==> config.mk <==
export PLATFORM = asap7
export DESIGN_NAME = stream_fifo_flat
export DESIGN_NICKNAME = d
export VERILOG_FILES = /design/src/rtl/stream_fifo_if.sv /design/src/rtl/stream_fifo.sv /design/src/flat_wrapper.sv
export SDC_FILE = /design/constraint.sdc
export NUM_CORES = 1
export LEC_CHECK = 0
export BUFFER_PORTS_ARGS = -buffer_cell BUFx2_ASAP7_75t_R
export CELL_PAD_IN_SITES_DETAIL_PLACEMENT = 0
export CELL_PAD_IN_SITES_GLOBAL_PLACEMENT = 2
export CORE_AREA = 1 1 12.8 13
export CORNER = TC
export CTS_CLUSTER_DIAMETER = 10
export DETAILED_ROUTE_END_ITERATION = 10
export DIE_AREA = 0 0 13.8 14
export PLACE_DENSITY_LB_ADDON = 0.1
export SLEW_MARGIN = 25
export SYNTH_ARGS = -nofsm -noshare
export SYNTH_HDL_FRONTEND = slang
export SYNTH_SLANG_ARGS = --single-unit
==> constraint.sdc <==
# times in ps, capacitances in fF
create_clock -name clk_i -period 930 [get_ports clk_i]
set_input_delay 46.5 -clock clk_i [delete_from_list [all_inputs] [get_ports clk_i]]
set_output_delay 46.5 -clock clk_i [all_outputs]
set_load 1 [all_outputs]
==> src/rtl/stream_fifo_if.sv <==
// ---------------------------------------------------------------------------
// stream_fifo_if
//   Valid/ready stream bundle used on both sides of stream_fifo.
//
//   data   WIDTH  payload word, driven by the master
//   valid  1      payload is valid, driven by the master
//   ready  1      receiver accepts the word, driven by the slave
//
//   A word transfers on a rising edge where valid && ready.
// ---------------------------------------------------------------------------
interface stream_fifo_if #(
  parameter int WIDTH = 8
) ();

  logic [WIDTH-1:0] data;
  logic             valid;
  logic             ready;

  modport master (output data, output valid, input ready);
  modport slave  (input data, input valid, output ready);

endinterface : stream_fifo_if

==> src/rtl/stream_fifo.sv <==
// ---------------------------------------------------------------------------
// stream_fifo
//   Synchronous first-word-fall-through FIFO with valid/ready on both sides.
//   The head word, valid, ready and almost-full are all registered, so there
//   is no combinational path from either handshake input to the opposite
//   handshake output.
//
//   clk_i          clock, all logic on the rising edge
//   rst_i          synchronous reset, active-high
//   clear_i        synchronous flush, active-high (data_o is kept)
//   wr_if          slave stream: data/valid in, ready out (ready = not full)
//   rd_if          master stream: data/valid out (valid = not empty), ready in
//   count_o        occupancy, 0..DEPTH
//   almost_full_o  count_o >= AFULL_LEVEL
//
//   DEPTH must be a power of two >= 2; the interface WIDTH must equal WIDTH.
// ---------------------------------------------------------------------------
module stream_fifo #(
  parameter int WIDTH       = 8,
  parameter int DEPTH       = 8,
  parameter int AFULL_LEVEL = DEPTH - 2
) (
  input  logic                   clk_i,
  input  logic                   rst_i,
  input  logic                   clear_i,
  stream_fifo_if.slave           wr_if,
  stream_fifo_if.master          rd_if,
  output logic [$clog2(DEPTH):0] count_o,
  output logic                   almost_full_o
);

  localparam int PW = $clog2(DEPTH);
  localparam int CW = PW + 1;

  localparam logic [CW-1:0] DEPTH_C = CW'(DEPTH);
  localparam logic [CW-1:0] AFULL_C = CW'(AFULL_LEVEL);

  // Storage and state
  logic [WIDTH-1:0] mem_q [DEPTH];

  logic [PW-1:0]    wr_ptr_q, wr_ptr_d;
  logic [PW-1:0]    rd_ptr_q, rd_ptr_d;
  logic [CW-1:0]    count_q,  count_d;
  logic [WIDTH-1:0] data_q,   data_d;
  logic             valid_q,  valid_d;
  logic             ready_q,  ready_d;
  logic             afull_q,  afull_d;

  logic push;
  logic pop;
  logic mem_we;

  // Handshakes use the registered status, so a write at full is refused even
  // when a pop happens in the same cycle.
  assign push   = wr_if.valid && ready_q;
  assign pop    = valid_q && rd_if.ready;
  assign mem_we = push && !clear_i && !rst_i;

  // NOTE: every signal driven here gets a default first, so no path through
  // the block leaves one unassigned and no latch is inferred.
  always_comb begin
    wr_ptr_d = wr_ptr_q;
    rd_ptr_d = rd_ptr_q;
    count_d  = count_q;
    data_d   = data_q;

    if (clear_i) begin
      // Flush: discard contents and any concurrent write, keep data_o.
      wr_ptr_d = '0;
      rd_ptr_d = '0;
      count_d  = '0;
    end else begin
      if (push) wr_ptr_d = wr_ptr_q + PW'(1);
      if (pop)  rd_ptr_d = rd_ptr_q + PW'(1);

      unique case ({push, pop})
        2'b10:   count_d = count_q + CW'(1);
        2'b01:   count_d = count_q - CW'(1);
        default: count_d = count_q;
      endcase

      // Preload the next head. If the FIFO is empty after any pop, the word
      // being written this cycle is the new head and is bypassed from the
      // input, since it is not in memory yet. Empty keeps the last value.
      if (count_d != '0) begin
        if (push && (wr_ptr_q == rd_ptr_d)) data_d = wr_if.data;
        else                                data_d = mem_q[rd_ptr_d];
      end
    end

    valid_d = (count_d != '0);
    ready_d = (count_d <  DEPTH_C);
    afull_d = (count_d >= AFULL_C);
  end

  // NOTE: state registers use non-blocking assignments so every flop samples
  // the pre-edge value of its inputs regardless of block ordering.
  always_ff @(posedge clk_i) begin
    if (rst_i) begin
      wr_ptr_q <= '0;
      rd_ptr_q <= '0;
      count_q  <= '0;
      data_q   <= '0;
      valid_q  <= 1'b0;
      ready_q  <= 1'b1;
      afull_q  <= 1'b0;
    end else begin
      wr_ptr_q <= wr_ptr_d;
      rd_ptr_q <= rd_ptr_d;
      count_q  <= count_d;
      data_q   <= data_d;
      valid_q  <= valid_d;
      ready_q  <= ready_d;
      afull_q  <= afull_d;
    end
  end

  // NOTE: the storage array has no reset; count and pointers define which
  // entries are live, so stale contents are never observed.
  always_ff @(posedge clk_i) begin
    if (mem_we) mem_q[wr_ptr_q] <= wr_if.data;
  end

  assign wr_if.ready   = ready_q;
  assign rd_if.data    = data_q;
  assign rd_if.valid   = valid_q;
  assign count_o       = count_q;
  assign almost_full_o = afull_q;

endmodule : stream_fifo

==> src/flat_wrapper.sv <==
// flat-port wrapper written by rule: the top's interface ports become plain ports
module stream_fifo_flat 
#(
  parameter int WIDTH       = 8,
  parameter int DEPTH       = 8,
  parameter int AFULL_LEVEL = DEPTH - 2
)
  (clk_i, rst_i, clear_i, count_o, almost_full_o, wr_if_data, wr_if_valid, wr_if_ready, rd_if_data, rd_if_valid, rd_if_ready);
  stream_fifo_if #(.WIDTH(WIDTH)) wr_if_i ();
  stream_fifo_if #(.WIDTH(WIDTH)) rd_if_i ();
  input  logic clk_i;
  input  logic rst_i;
  input  logic clear_i;
  output logic [$clog2(DEPTH):0] count_o;
  output logic almost_full_o;
  input wire logic [$bits(wr_if_i.data)-1:0] wr_if_data;
  input wire logic [$bits(wr_if_i.valid)-1:0] wr_if_valid;
  output wire logic [$bits(wr_if_i.ready)-1:0] wr_if_ready;
  output wire logic [$bits(rd_if_i.data)-1:0] rd_if_data;
  output wire logic [$bits(rd_if_i.valid)-1:0] rd_if_valid;
  input wire logic [$bits(rd_if_i.ready)-1:0] rd_if_ready;
  assign wr_if_i.data = wr_if_data;
  assign wr_if_i.valid = wr_if_valid;
  assign wr_if_ready = wr_if_i.ready;
  assign rd_if_data = rd_if_i.data;
  assign rd_if_valid = rd_if_i.valid;
  assign rd_if_i.ready = rd_if_ready;
  stream_fifo #(.WIDTH(WIDTH), .DEPTH(DEPTH), .AFULL_LEVEL(AFULL_LEVEL)) u_core (.clk_i(clk_i), .rst_i(rst_i), .clear_i(clear_i), .wr_if(wr_if_i), .rd_if(rd_if_i), .count_o(count_o), .almost_full_o(almost_full_o));
endmodule
* Word level (Yosys, flattened, before mapping)
Memories as Yosys holds them, arrays and structs flattened. A register that Yosys moved wholly into a read port is not among the register bits.
Cells that the tools add are included.
** Storage, ports and cells
- Bits in registers :: 13
- Memory bits (writable) :: 64
- Input port bits :: 13
- Logic and storage cells :: 33
- Memories kept :: 1
** Memories
- u_core.mem_q :: depth 8, bits a word 8, read ports 1, clocked after Yosys merged registers in 1, write ports 1, line stream_fifo.sv:39 : logic [WIDTH-1:0] mem_q [DEPTH];
** Operators by class
- $add $sub $neg :: 4
- Magnitude comparators :: 2
- Equal/unequal tests :: 2
- Mux-type cells :: 7
- Bitwise operators :: 1
- Reductions and logical operators :: 10
** Operators by type and width (count)
- 2-to-1 mux 4 bit :: 2
- one-hot mux 4 bit (2 select lines) :: 1
- nonzero test 4 bit :: 2
- adder 3 x 1 -> 3 bit, second input constant :: 2
- 2-to-1 mux 3 bit :: 2
- adder 4 x 1 -> 4 bit, second input constant :: 1
- greater-or-equal comparator 4 x 3 -> 1 bit, second input constant :: 1
- logical AND 1 bit :: 4
- < comparator 4 bit, second input constant :: 1
- subtractor 4 x 1 -> 4 bit, second input constant :: 1
- equality test 2 x 1 -> 1 bit, second input constant :: 1
- equality test 2 bit, second input constant :: 1
- zero test 1 bit :: 2
- 2-to-1 mux 1 bit :: 2
- AND reduction 2 bit :: 1
- OR reduction 2 bit :: 1
- inverter 1 bit :: 1

* Longest topological paths before layout
Gate-level depths: netlist of the first run.
- Depth in word-level cells :: 6
- Gate-level depth with buffers :: 12
- Depth with buffers taken out :: 10

* Worst setup path after synthesis of the first run
Ideal clock, no wire load.
- Path kind :: register -> register
- Start point :: register u_core.valid_q, in the netlist u_core.rd_if.valid
- End point :: register u_core.data_q[2], in the netlist u_core.rd_if.data[2], read port of u_core.mem_q
- Setup time :: 21.5 ps
- Arrival :: 331.9 ps
- Slack :: 576.7 ps
- Cell stages (with the launch flop) :: 13
- Path buffers :: 2
- Period minus slack after synthesis :: 353.3 ps
- Cell sequence :: DFFHQNx1 -> INVx4 -> OA211x2 -> BUFx6f -> FAx1 -> INVx1 -> AND3x1 -> AO22x1 -> XNOR2x1 -> AO31x2 -> BUFx12f -> AOI21x1 -> AOI221x1
** On the way
- Longest elaborated chain between the ends :: 6
- Elaborated cells between the ends (all ways) :: 9
** RTL lines
- start: declaration :: line stream_fifo.sv:45 : logic valid_q, valid_d;
- start signal: assignment :: line stream_fifo.sv:112 : valid_q <= valid_d;
- logical AND 1 bit * :: line stream_fifo.sv:56 : assign pop = valid_q && rd_if.ready;
- equality test 2 x 1 -> 1 bit / equality test 2 bit (equally long branches) :: line stream_fifo.sv:76 : unique case ({push, pop})
- one-hot mux 4 bit (2 select lines) :: line stream_fifo.sv:76
- 2-to-1 mux 4 bit :: line stream_fifo.sv:67 : if (clear_i) begin
- nonzero test 4 bit :: line stream_fifo.sv:85 : if (count_d != '0) begin
- AND reduction 2 bit (no source line)
- end: declaration :: line stream_fifo.sv:44 : logic [WIDTH-1:0] data_q, data_d;
Every way passes the cells marked *; elsewhere a longest branch is shown, timed or not. The select of a mux whose other input is x is not followed.
A chain may end at the register's enable or synchronous reset.

* Worst setup path after layout of the first run
- Start point :: register u_core.valid_q, in the netlist u_core.rd_if.valid
- End point :: register u_core.data_q[6], in the netlist u_core.rd_if.data[6], read port of u_core.mem_q
The elaborated chain is that of the path after synthesis.

==> results of run 1 <==
-- placed cells by master, fill, tap and decap left out, types with 2 or more instances in the layout --
cell type  netlist  routed
AND4x1           3       3
BUFx4            0       9
NOR2x1          54      54
INVx1           24      24
BUFx10           0       4
OR3x1            4       4
NAND2x1         22      22
DFFHQNx1        85      85
AOI221x1         8       8
AND3x1          11      11
AOI21x1          8       8
OR4x1            3       3
AO22x1           2       2
OA33x2          16      16
AND2x2          72      72
OA211x2          2       2
OR2x2            5       5
BUFx2           28      27
AO21x1          59      59
XNOR2x1          2       2
OAI21x1          2       2
OA21x2          17      17
XOR2x2           3       3
XNOR2x2          8       8
-- sequential cells by signal (all words and copies together) (netlist names) --
| register | cells |
|---|---|
| u_core.wr_ptr_q | 3 |
| u_core.almost_full_o | 1 |
| u_core.mem_q | 64 |
| u_core.wr_if.ready | 1 |
| u_core.count_o | 4 |
| u_core.rd_ptr_q | 3 |
| u_core.rd_if.data | 8 |
| u_core.rd_if.valid | 1 |
-- power breakdown --
group	switching, mW	internal (mW)
sequential	0.00605	0.121
clock	0.0374	0.0480
combinational	0.0172	0.0212
total	0.0606	0.190
-- logic make-up (layout without fill, tap and decap cells) --
| kind of cell | count (synthesis) | after routing | share of synthesized area, % |
|---|---|---|---|
| AO/OA/AOI/OAI | 117 | 117 | 21.7 |
| XOR/XNOR | 13 | 13 | 3.51 |
| adder cells (fa/ha/maj) | 1 | 1 | 0.339 |
| buffers and inverters | 63 | 68 | 7.08 |
| flip-flops | 85 | 85 | 41.2 |
| AND/OR/NAND/NOR | 176 | 176 | 26.2 |
-- path summary, 6_finish.rpt --
path,startpoint,end,cells after the start
hold / removal,rst_i,u_core.rd_if.data[0],2
setup reg to reg,u_core.rd_if.valid,u_core.rd_if.data[6],10
hold reg to reg,u_core.rd_if.data[2],u_core.rd_if.data[2],1
setup / recovery,u_core.rd_if.valid,u_core.rd_if.data[6],10
-- Yosys cell counts, drive strengths merged --
library cell | number | share of area [%]
OR2 | 5 | 0.73
AO32 | 1 | 0.19
INV | 26 | 2.0
OAI21 | 2 | 0.39
OR4 | 3 | 0.51
OA211 | 2 | 0.39
XOR2 | 3 | 0.80
AO22 | 2 | 0.44
AO21 | 59 | 8.6
FA | 1 | 0.34
NAND2 | 22 | 3.2
XNOR2 | 10 | 2.7
OA21 | 17 | 2.9
DFFHQN | 85 | 41
AOI211 | 1 | 0.29
AOI221 | 8 | 2.7
AND4 | 3 | 0.51
OA33 | 16 | 3.9
AND2 | 72 | 10
BUF | 37 | 5.1
NOR2 | 54 | 7.9
AND3 | 11 | 1.6
AOI21 | 8 | 1.6
AND5 | 1 | 0.48
OR3 | 4 | 0.58
AO31 | 1 | 0.39
NOR3 | 1 | 0.27
-- per-layer routing --
metal	global-route usage, %	share of wire, %	vias up
M2	17.4	43	2120
M3	15.7	49	148
M4	2.18	5.7	29
M5	2.58	2.3	0
M7	0	0	-
M6	0	0	0
M1	-	-	1520
-- stage by stage --
step	cell area, um^2	instances	utilization (%)	worst slack [ps]
after floorplan	60.2	455	-	577
after global placement	61.6	533	44.1	573
after detailed placement	61.6	533	44.1	571
after CTS	63.9	548	45.7	566
after global routing	63.9	548	45.7	552
final	63.9	548	45.7	566
-- cell type report --
class / instances / area (um^2)
Timing Repair Buffer: 27 / 1.97
Clock buffer: 15 / 2.29
Multi-Input combinational cell: 307 / 31.1
Sequential cell: 85 / 24.8
Fill cell: 728 / 75.9
Tap cell: 88 / 2.57
Inverter: 26 / 1.20
==> reports/metrics.cfg, run 1 <==
[worst_setup_path]
cpPeakStageDelay_ps=71
cp-start-kind=register
cp-end-kind=register
critical_path_class=register to register
crit_chain=INVx4 -> OA211x2 -> FAx1 -> INVx1 -> AND3x1 -> AO22x1 -> XNOR2x1 -> AO31x2 -> AOI21x1 -> AOI221x1
path_delay_family=compound AO/OA/AOI/OAI gates
crit_fanout=16
crit_buf_inv=2
reg2reg_slack_ps=566
arrival_ps=414
cp.required_ps=980
critPathSlowestCell=DFFHQNx1

[floorplan]
dieArea_um2=193
num_io_pins=28
die_w_um=13.8
coreArea_um2=140
initial_core_util_pct=43.0
die_h_um=14
num_rows=44

[cts]
cts_sinks=85
numCtsBuffers=9
cts-htree-levels=3
cts_tree=done
clkTransAtPathRegs_ps=27
insertion_delay_ps=65
ctsHoldBuffers=0
root_buffer=BUFx4
clockBufferDepth=2
cts_setup_buffers=0
post_cts_resized=0

[timing]
tightest_slew_ps=170
timing.fmax_mhz=2750
skew_ps=4.17
drv_slew=0
finalCritPeriodShare_pct=39.2
setup_viol=0
rsz0062_at_grt=no
hold_violations=0
holdWs_ps=9.94
min_period_ps=364
finalSetupTns_ps=0
slew_headroom_pct=46.9

[pwr]
power_density_nw_per_um2=3930
leakage_nw=58.4
finalPower_mw=0.251
peakVddDrop_uv=878

[logic_synthesis]
yosys_warnings=1
synthDistinctLibCells=33
syn_area_per_cell_um2=0.132
synth_nets=469
synth_area_um2=60.2
ys_seq_elements=85
yosysSeqAreaShare_pct=41.2
netlist_instances=455

[drt]
num_vias=3817
wl_m4_um=68
first_pass_iters=2
wl_m3_um=579
drt-total-wl_mm=1.19
ant_nets=0
wl_per_cell_um=2.18
drt_iter0_markers=84
wl_m2_um=517
drc=0
vias_per_cell=6.97

[global_route]
grt_max_degree=35
track_usage_pct=7.78
grt_pass1_wl_mm=1.84
grt_pass1_vias=3554
overflow=0

[flow_run]
cap_violations=0

[final_layout]
diodes=0
drive_above_1_share_pct=36.7
nets=470
area_delta_synth_final_pct=6.25

[placed_design]
portBuffers=27
place_hpwl_um=798
place_congestion=0.513

[outcome]
run_status=completed

[hold_path]
hold_class=input pin to register

(Power assumes the default switching activity.)
==> inputs of run 2 (changes only) <==
--- a/config.mk
+++ b/config.mk
@@ -8,11 +8,11 @@
 export BUFFER_PORTS_ARGS = -buffer_cell BUFx2_ASAP7_75t_R
 export CELL_PAD_IN_SITES_DETAIL_PLACEMENT = 0
 export CELL_PAD_IN_SITES_GLOBAL_PLACEMENT = 2
-export CORE_AREA = 1 1 12.8 13
+export CORE_AREA = 1 1 13.3 13.5
 export CORNER = TC
 export CTS_CLUSTER_DIAMETER = 10
 export DETAILED_ROUTE_END_ITERATION = 10
-export DIE_AREA = 0 0 13.8 14
+export DIE_AREA = 0 0 14.3 14.5
 export PLACE_DENSITY_LB_ADDON = 0.1
 export SLEW_MARGIN = 25
 export SYNTH_ARGS = -nofsm -noshare
==> constraint.sdc (replaced) <==
# times in ps, capacitances in fF
create_clock -name clk_i -period 335 [get_ports clk_i]
set_input_delay 16.75 -clock clk_i [delete_from_list [all_inputs] [get_ports clk_i]]
set_output_delay 16.75 -clock clk_i [all_outputs]
set_load 1 [all_outputs]
==> reports/metrics.cfg, run 2 (synthesized netlist as in run 1, its figures left out) <==
[global_route]
overflow=0  ; unchanged
track_usage_pct=7.54  ; -0.24 points
grt_max_degree=21  ; -40%
grt_pass1_vias=3622  ; +1.9%
grt_pass1_wl_mm=1.91  ; +3.9%

[timing]
skew_ps=4.42  ; +0.253 ps
min_period_ps=328  ; -36.0 ps
finalCritPeriodShare_pct=97.9  ; +59 points
timing.fmax_mhz=3050  ; +11%
rsz0062_at_grt=yes
slew_headroom_pct=73.4  ; +27 points
drv_slew=0  ; unchanged
hold_violations=0  ; unchanged
tightest_slew_ps=85.2  ; -84.8 ps
setup_viol=0  ; unchanged
holdWs_ps=4.20  ; -5.74 ps
finalSetupTns_ps=0  ; unchanged

[drt]
drt_iter0_markers=76  ; -9.5%
drt-total-wl_mm=1.26  ; +5.5%
first_pass_iters=4  ; +2
wl_m4_um=58  ; -15%
num_vias=3915  ; +2.6%
wl_m3_um=596  ; +2.9%
ant_nets=0  ; unchanged
vias_per_cell=6.61  ; -5.1%
wl_m2_um=573  ; +11%
wl_per_cell_um=2.12  ; -2.4%
drc=0  ; unchanged

[cts]
root_buffer=BUFx4
numCtsBuffers=9  ; unchanged
clkTransAtPathRegs_ps=26  ; about the same
insertion_delay_ps=65  ; about the same
cts-htree-levels=3  ; unchanged
cts_sinks=85  ; unchanged
cts_tree=done
clockBufferDepth=2  ; unchanged

[final_layout]
area_delta_synth_final_pct=12.4
largest_register=u_core.mem_q
nets=509  ; +8.3%
largest_reg_flops=64  ; unchanged
drive_above_1_share_pct=42.0  ; +5.3 points
final_common_cell=DFFHQNx1
layout_common_cells=DFFHQNx1, AND2x2, AO21x1
finalNonFillerCells=592  ; +8.0%
diodes=0  ; unchanged
finish.utilization_pct=44.4  ; -1.3 points

[pwr]
p_clk_share_pct=33.1  ; -0.9 points
peakVddDrop_uv=2520  ; +190%
switching_share_pct=24.3  ; +0.19 points
combPwrFrac_pct=16.5  ; +1.2 points
power_density_nw_per_um2=10400  ; +160%
seqPwrFrac_pct=50.3  ; -0.4 points
power.internal_mw=0.532  ; +180%
leakage_nw=64.6  ; +11%
p_switching_mw=0.171  ; +180%

[outcome]
run_status=completed

[worst_setup_path]
arrival_ps=386  ; -28 ps
cp-end-kind=register
cp.required_ps=393  ; -587 ps
critical_path_class=register to register
cpPeakStageDelay_ps=70  ; -2 ps
cp-start-kind=register
reg2reg_slack_ps=7  ; -559 ps
critPathSlowestCell=DFFHQNx1
crit_chain=INVx4 -> OA211x2 -> FAx1 -> INVx1 -> AND3x1 -> AO22x2 -> XNOR2x1 -> AO31x2 -> BUFx12f -> AOI21x1 -> AOI221x1
crit_fanout=8  ; -8

[placed_design]
place_inst=557  ; +4.5%
place_hpwl_um=852  ; +6.8%
place_congestion=0.538  ; +4.7%
portBuffers=27  ; unchanged

[floorplan]
num_io_pins=28  ; unchanged
coreArea_um2=152  ; +8.9%
dieArea_um2=207  ; +7.3%
die_w_um=14.3  ; +3.6%
initial_core_util_pct=39.5  ; -3.5 points
die_h_um=14.5  ; +3.6%
num_rows=46  ; +4.5%

[hold_path]
hold_class=input pin to register

[flow_run]
cap_violations=0  ; unchanged

run 2: cell count changes in the layout (fill, tap and decap cells not counted), sizes merged:
cell	change
BUF	+40
run 2: worst max-delay path, delay by kind of cell, from the launching register on:
kind                       cells  cell delay, ps
buffers and inverters          3              48
DFF                            1              70
and+or+nand+nor                1              17
adders and majority gates      1              29
AOI/OAI and AO/OA              5             131
xor gates and xnor gates       1              23
run 2: cell type report:
| type | instances | area (um^2) |
|---|---|---|
| fill | 785 | 84.6 |
| multi-input combinational | 307 | 31.1 |
| sequential | 85 | 24.8 |
| timing repair buffer | 66 | 5.53 |
| tap | 92 | 2.68 |
| clock buffer | 16 | 2.27 |
| inverter | 26 | 1.20 |
run 2: routing by layer:
metal / track usage (%) / share of wire (%) / up-vias
M5: 2.39 / 2.2 / 0
M4: 1.74 / 4.6 / 26
M3: 14.6 / 47 / 130
M2: 18.0 / 46 / 2160
M1: - / - / 1599
M7: 0 / 0 / -
M6: 0 / 0 / 0
run 2: timing repair:
action                                  4_1_cts  5_1_grt
setup buffers                                 0        2
endpoints found under the hold margin        77        5
gates resized for setup                       0        2
endpoints found under the setup margin        0        8
hold buffers                                 14        2
run 2: metrics by stage:
| step | setup slack, ps | total power [mW] | instance area (um^2) |
|---|---|---|---|
| after global routing | -3.32 | 0.723 | 67.6 |
| after detailed placement | 4.85 | 0.477 | 63.8 |
| after global placement | 8.23 | 0.476 | 63.8 |
| final | 6.90 | 0.703 | 67.6 |
| after CTS | 0.653 | 0.706 | 67.1 |
| after floorplan | -17.5 | 0.459 | 60.2 |
run 2: power by group through the flow:
stage	Combinational, mW	Clock, mW	Sequential, mW
6_report	0.116	0.233	0.354
5_1_grt	0.122	0.245	0.355
3_3_place_gp	0.110	0	0.366
2_1_floorplan	0.0952	0	0.364
4_1_cts	0.114	0.238	0.354
3_5_place_dp	0.111	0	0.366
run 2: worst paths after layout:
check                             from                    to  cells past startpoint
setup / recovery    u_core.rd_if.valid  u_core.rd_if.data[0]                     11
hold / removal           wr_if_data[1]    u_core.mem_q[1][1]                      3
setup reg to reg    u_core.rd_if.valid  u_core.rd_if.data[0]                     11
hold reg to reg   u_core.rd_if.data[4]  u_core.rd_if.data[4]                      1
==> inputs of run 3 (changes only) <==
--- a/config.mk
+++ b/config.mk
@@ -14,6 +14,7 @@
 export DETAILED_ROUTE_END_ITERATION = 10
 export DIE_AREA = 0 0 14.3 14.5
 export PLACE_DENSITY_LB_ADDON = 0.1
+export RECOVER_POWER = 100
 export SLEW_MARGIN = 25
 export SYNTH_ARGS = -nofsm -noshare
 export SYNTH_HDL_FRONTEND = slang
==> reports/metrics.cfg, run 3 (synthesized netlist as in run 1, its figures left out) <==
[outcome]
run_status=completed

[worst_setup_path]
critical_path_cell_count=11  ; unchanged
crit_buf_inv=3  ; unchanged
path_delay_family=compound AO/OA/AOI/OAI gates
reg2reg_depth=11  ; unchanged
crit_fanout=8  ; unchanged
critical_path_class=register to register
arrival_ps=387  ; about the same
cp-start-kind=register
reg2reg_slack_ps=6  ; about the same
cp.required_ps=393  ; about the same
cpPeakStageDelay_ps=70  ; about the same
critPathSlowestCell=DFFHQNx1
cp-end-kind=register
crit_chain=INVx4 -> OA211x2 -> FAx1 -> INVx1 -> AND3x1 -> AO22x2 -> XNOR2x1 -> AO31x2 -> BUFx12f -> AOI21x1 -> AOI221x1

[final_layout]
postLayoutCellArea_um2=67.6  ; about the same
largest_reg_flops=64  ; unchanged
nets=509  ; unchanged
layout_common_cells=DFFHQNx1, AND2x2, AO21x1
area_delta_synth_final_pct=12.3  ; about the same
final_common_cell=DFFHQNx1
diodes=0  ; unchanged
largest_register=u_core.mem_q
drive_above_1_share_pct=42.0  ; unchanged

[timing]
skew_ps=4.39  ; -0.0329 ps
min_period_ps=329  ; +0.497 ps
finalCritPeriodShare_pct=98.1  ; +0.15 points
drv_slew=0  ; unchanged
timing.fmax_mhz=3040  ; -0.15%
rsz0062_at_grt=yes
layout_setup_ws_ps=6.40  ; -0.497 ps
hold_violations=0  ; unchanged
slew_headroom_pct=73.4  ; unchanged
setup_viol=0  ; unchanged
tightest_slew_ps=85.2  ; unchanged

[drt]
drt_iter0_markers=78  ; +2.6%
drc=0  ; unchanged
drt-total-wl_mm=1.26  ; about the same
wl_per_cell_um=2.13  ; about the same
ant_nets=0  ; unchanged
first_pass_iters=4  ; unchanged
num_vias=3919  ; +0.10%
vias_per_cell=6.62  ; +0.10%

[global_route]
grt_pass1_vias=3622  ; unchanged
track_usage_pct=7.54  ; unchanged
overflow=0  ; unchanged
grt_max_degree=21  ; unchanged
grt_pass1_wl_mm=1.91  ; unchanged

[cts]
clkTransAtPathRegs_ps=26  ; about the same
numCtsBuffers=9  ; unchanged
cts_sinks=85  ; unchanged
insertion_delay_ps=65  ; about the same
clockBufferDepth=2  ; unchanged
cts_tree=done
root_buffer=BUFx4
cts-htree-levels=3  ; unchanged

[floorplan]
dieArea_um2=207  ; unchanged
die_h_um=14.5  ; unchanged
coreArea_um2=152  ; unchanged
num_io_pins=28  ; unchanged
initial_core_util_pct=39.5  ; unchanged
num_rows=46  ; unchanged
die_w_um=14.3  ; unchanged

[placed_design]
place_hpwl_um=852  ; unchanged
dp_slack_ps=4.85  ; unchanged
dpl_cell_area_um2=63.8  ; unchanged
portBuffers=27  ; unchanged
place_congestion=0.538  ; unchanged

[pwr]
combPwrFrac_pct=16.5  ; about the same
power_density_nw_per_um2=10400  ; about the same
leakage_nw=64.5  ; -0.10%
p_switching_mw=0.171  ; about the same
p_clk_share_pct=33.1  ; about the same
seqPwrFrac_pct=50.3  ; about the same
finalPower_mw=0.703  ; about the same
switching_share_pct=24.3  ; about the same
power.internal_mw=0.532  ; about the same
peakVddDrop_uv=2520  ; about the same

[flow_run]
cap_violations=0  ; unchanged

[hold_path]
hold_class=input pin to register
whs_path_depth=3  ; unchanged

-- run 3: final cells by class --
type	instances	area, um^2
Clock buffer	16	2.27
Fill cell	786	84.7
Multi-Input combinational cell	307	31.1
Sequential cell	85	24.8
Tap cell	92	2.68
Inverter	26	1.20
Timing Repair Buffer	66	5.51
-- run 3: final timing paths --
kind,startpoint,to
worst max-delay path,u_core.rd_if.valid,u_core.rd_if.data[0]
worst min-delay path,wr_if_data[1],u_core.mem_q[1][1]
worst max register to register,u_core.rd_if.valid,u_core.rd_if.data[0]
worst min register to register,u_core.rd_if.data[4],u_core.rd_if.data[4]
-- run 3: through the flow --
step | instances | utilization [%] | hold WS, ps | setup TNS [ps]
5_1_grt | 592 | 44.4 | 1.09 | -16.8
4_1_cts | 587 | 44.0 | 0.395 | 0
3_3_place_gp | 557 | 41.9 | 55.3 | 0
2_1_floorplan | 455 | - | 39.0 | -63.2
3_5_place_dp | 557 | 41.9 | 55.4 | 0
6_report | 592 | 44.4 | 4.20 | 0
-- run 3: worst reg2reg max path, stage by stage (launching register included) --
cell and delay [ps]:
DFFHQNx1 70, INVx4 13, OA211x2 44, FAx1 29, INVx1 13, AND3x1 17, AO22x2 27, XNOR2x1 24
AO31x2 29, BUFx12f 22, AOI21x1 16, AOI221x1 18
-- run 3: timing repair --
action                     CTS  global route
resized for setup            0             2
setup buffers                0             2
setup endpoints to repair    0             8
hold endpoints to repair    77             5
hold buffers                14             2
-- run 3: layer usage --
layer  share of wire (%)  vias to the layer above  global-route usage [%]  routed length, um
M1                     -                     1599                       -                  -
M2                    46                     2164                    18.0                573
M3                    47                      130                    14.6                597
M4                   4.6                       26                    1.74                 58
M5                   2.2                        0                    2.39                 28
M6                     0                        0                       0                  0
M7                     0                        -                       0                  0
-- run 3: power groups by stage --
stage,clock network [mW],registers (mW),logic (mW)
global placement,0,0.366,0.110
global route,0.245,0.355,0.122
finish,0.233,0.354,0.116
floorplan,0,0.364,0.0952
CTS,0.238,0.354,0.114
detailed placement,0,0.366,0.111
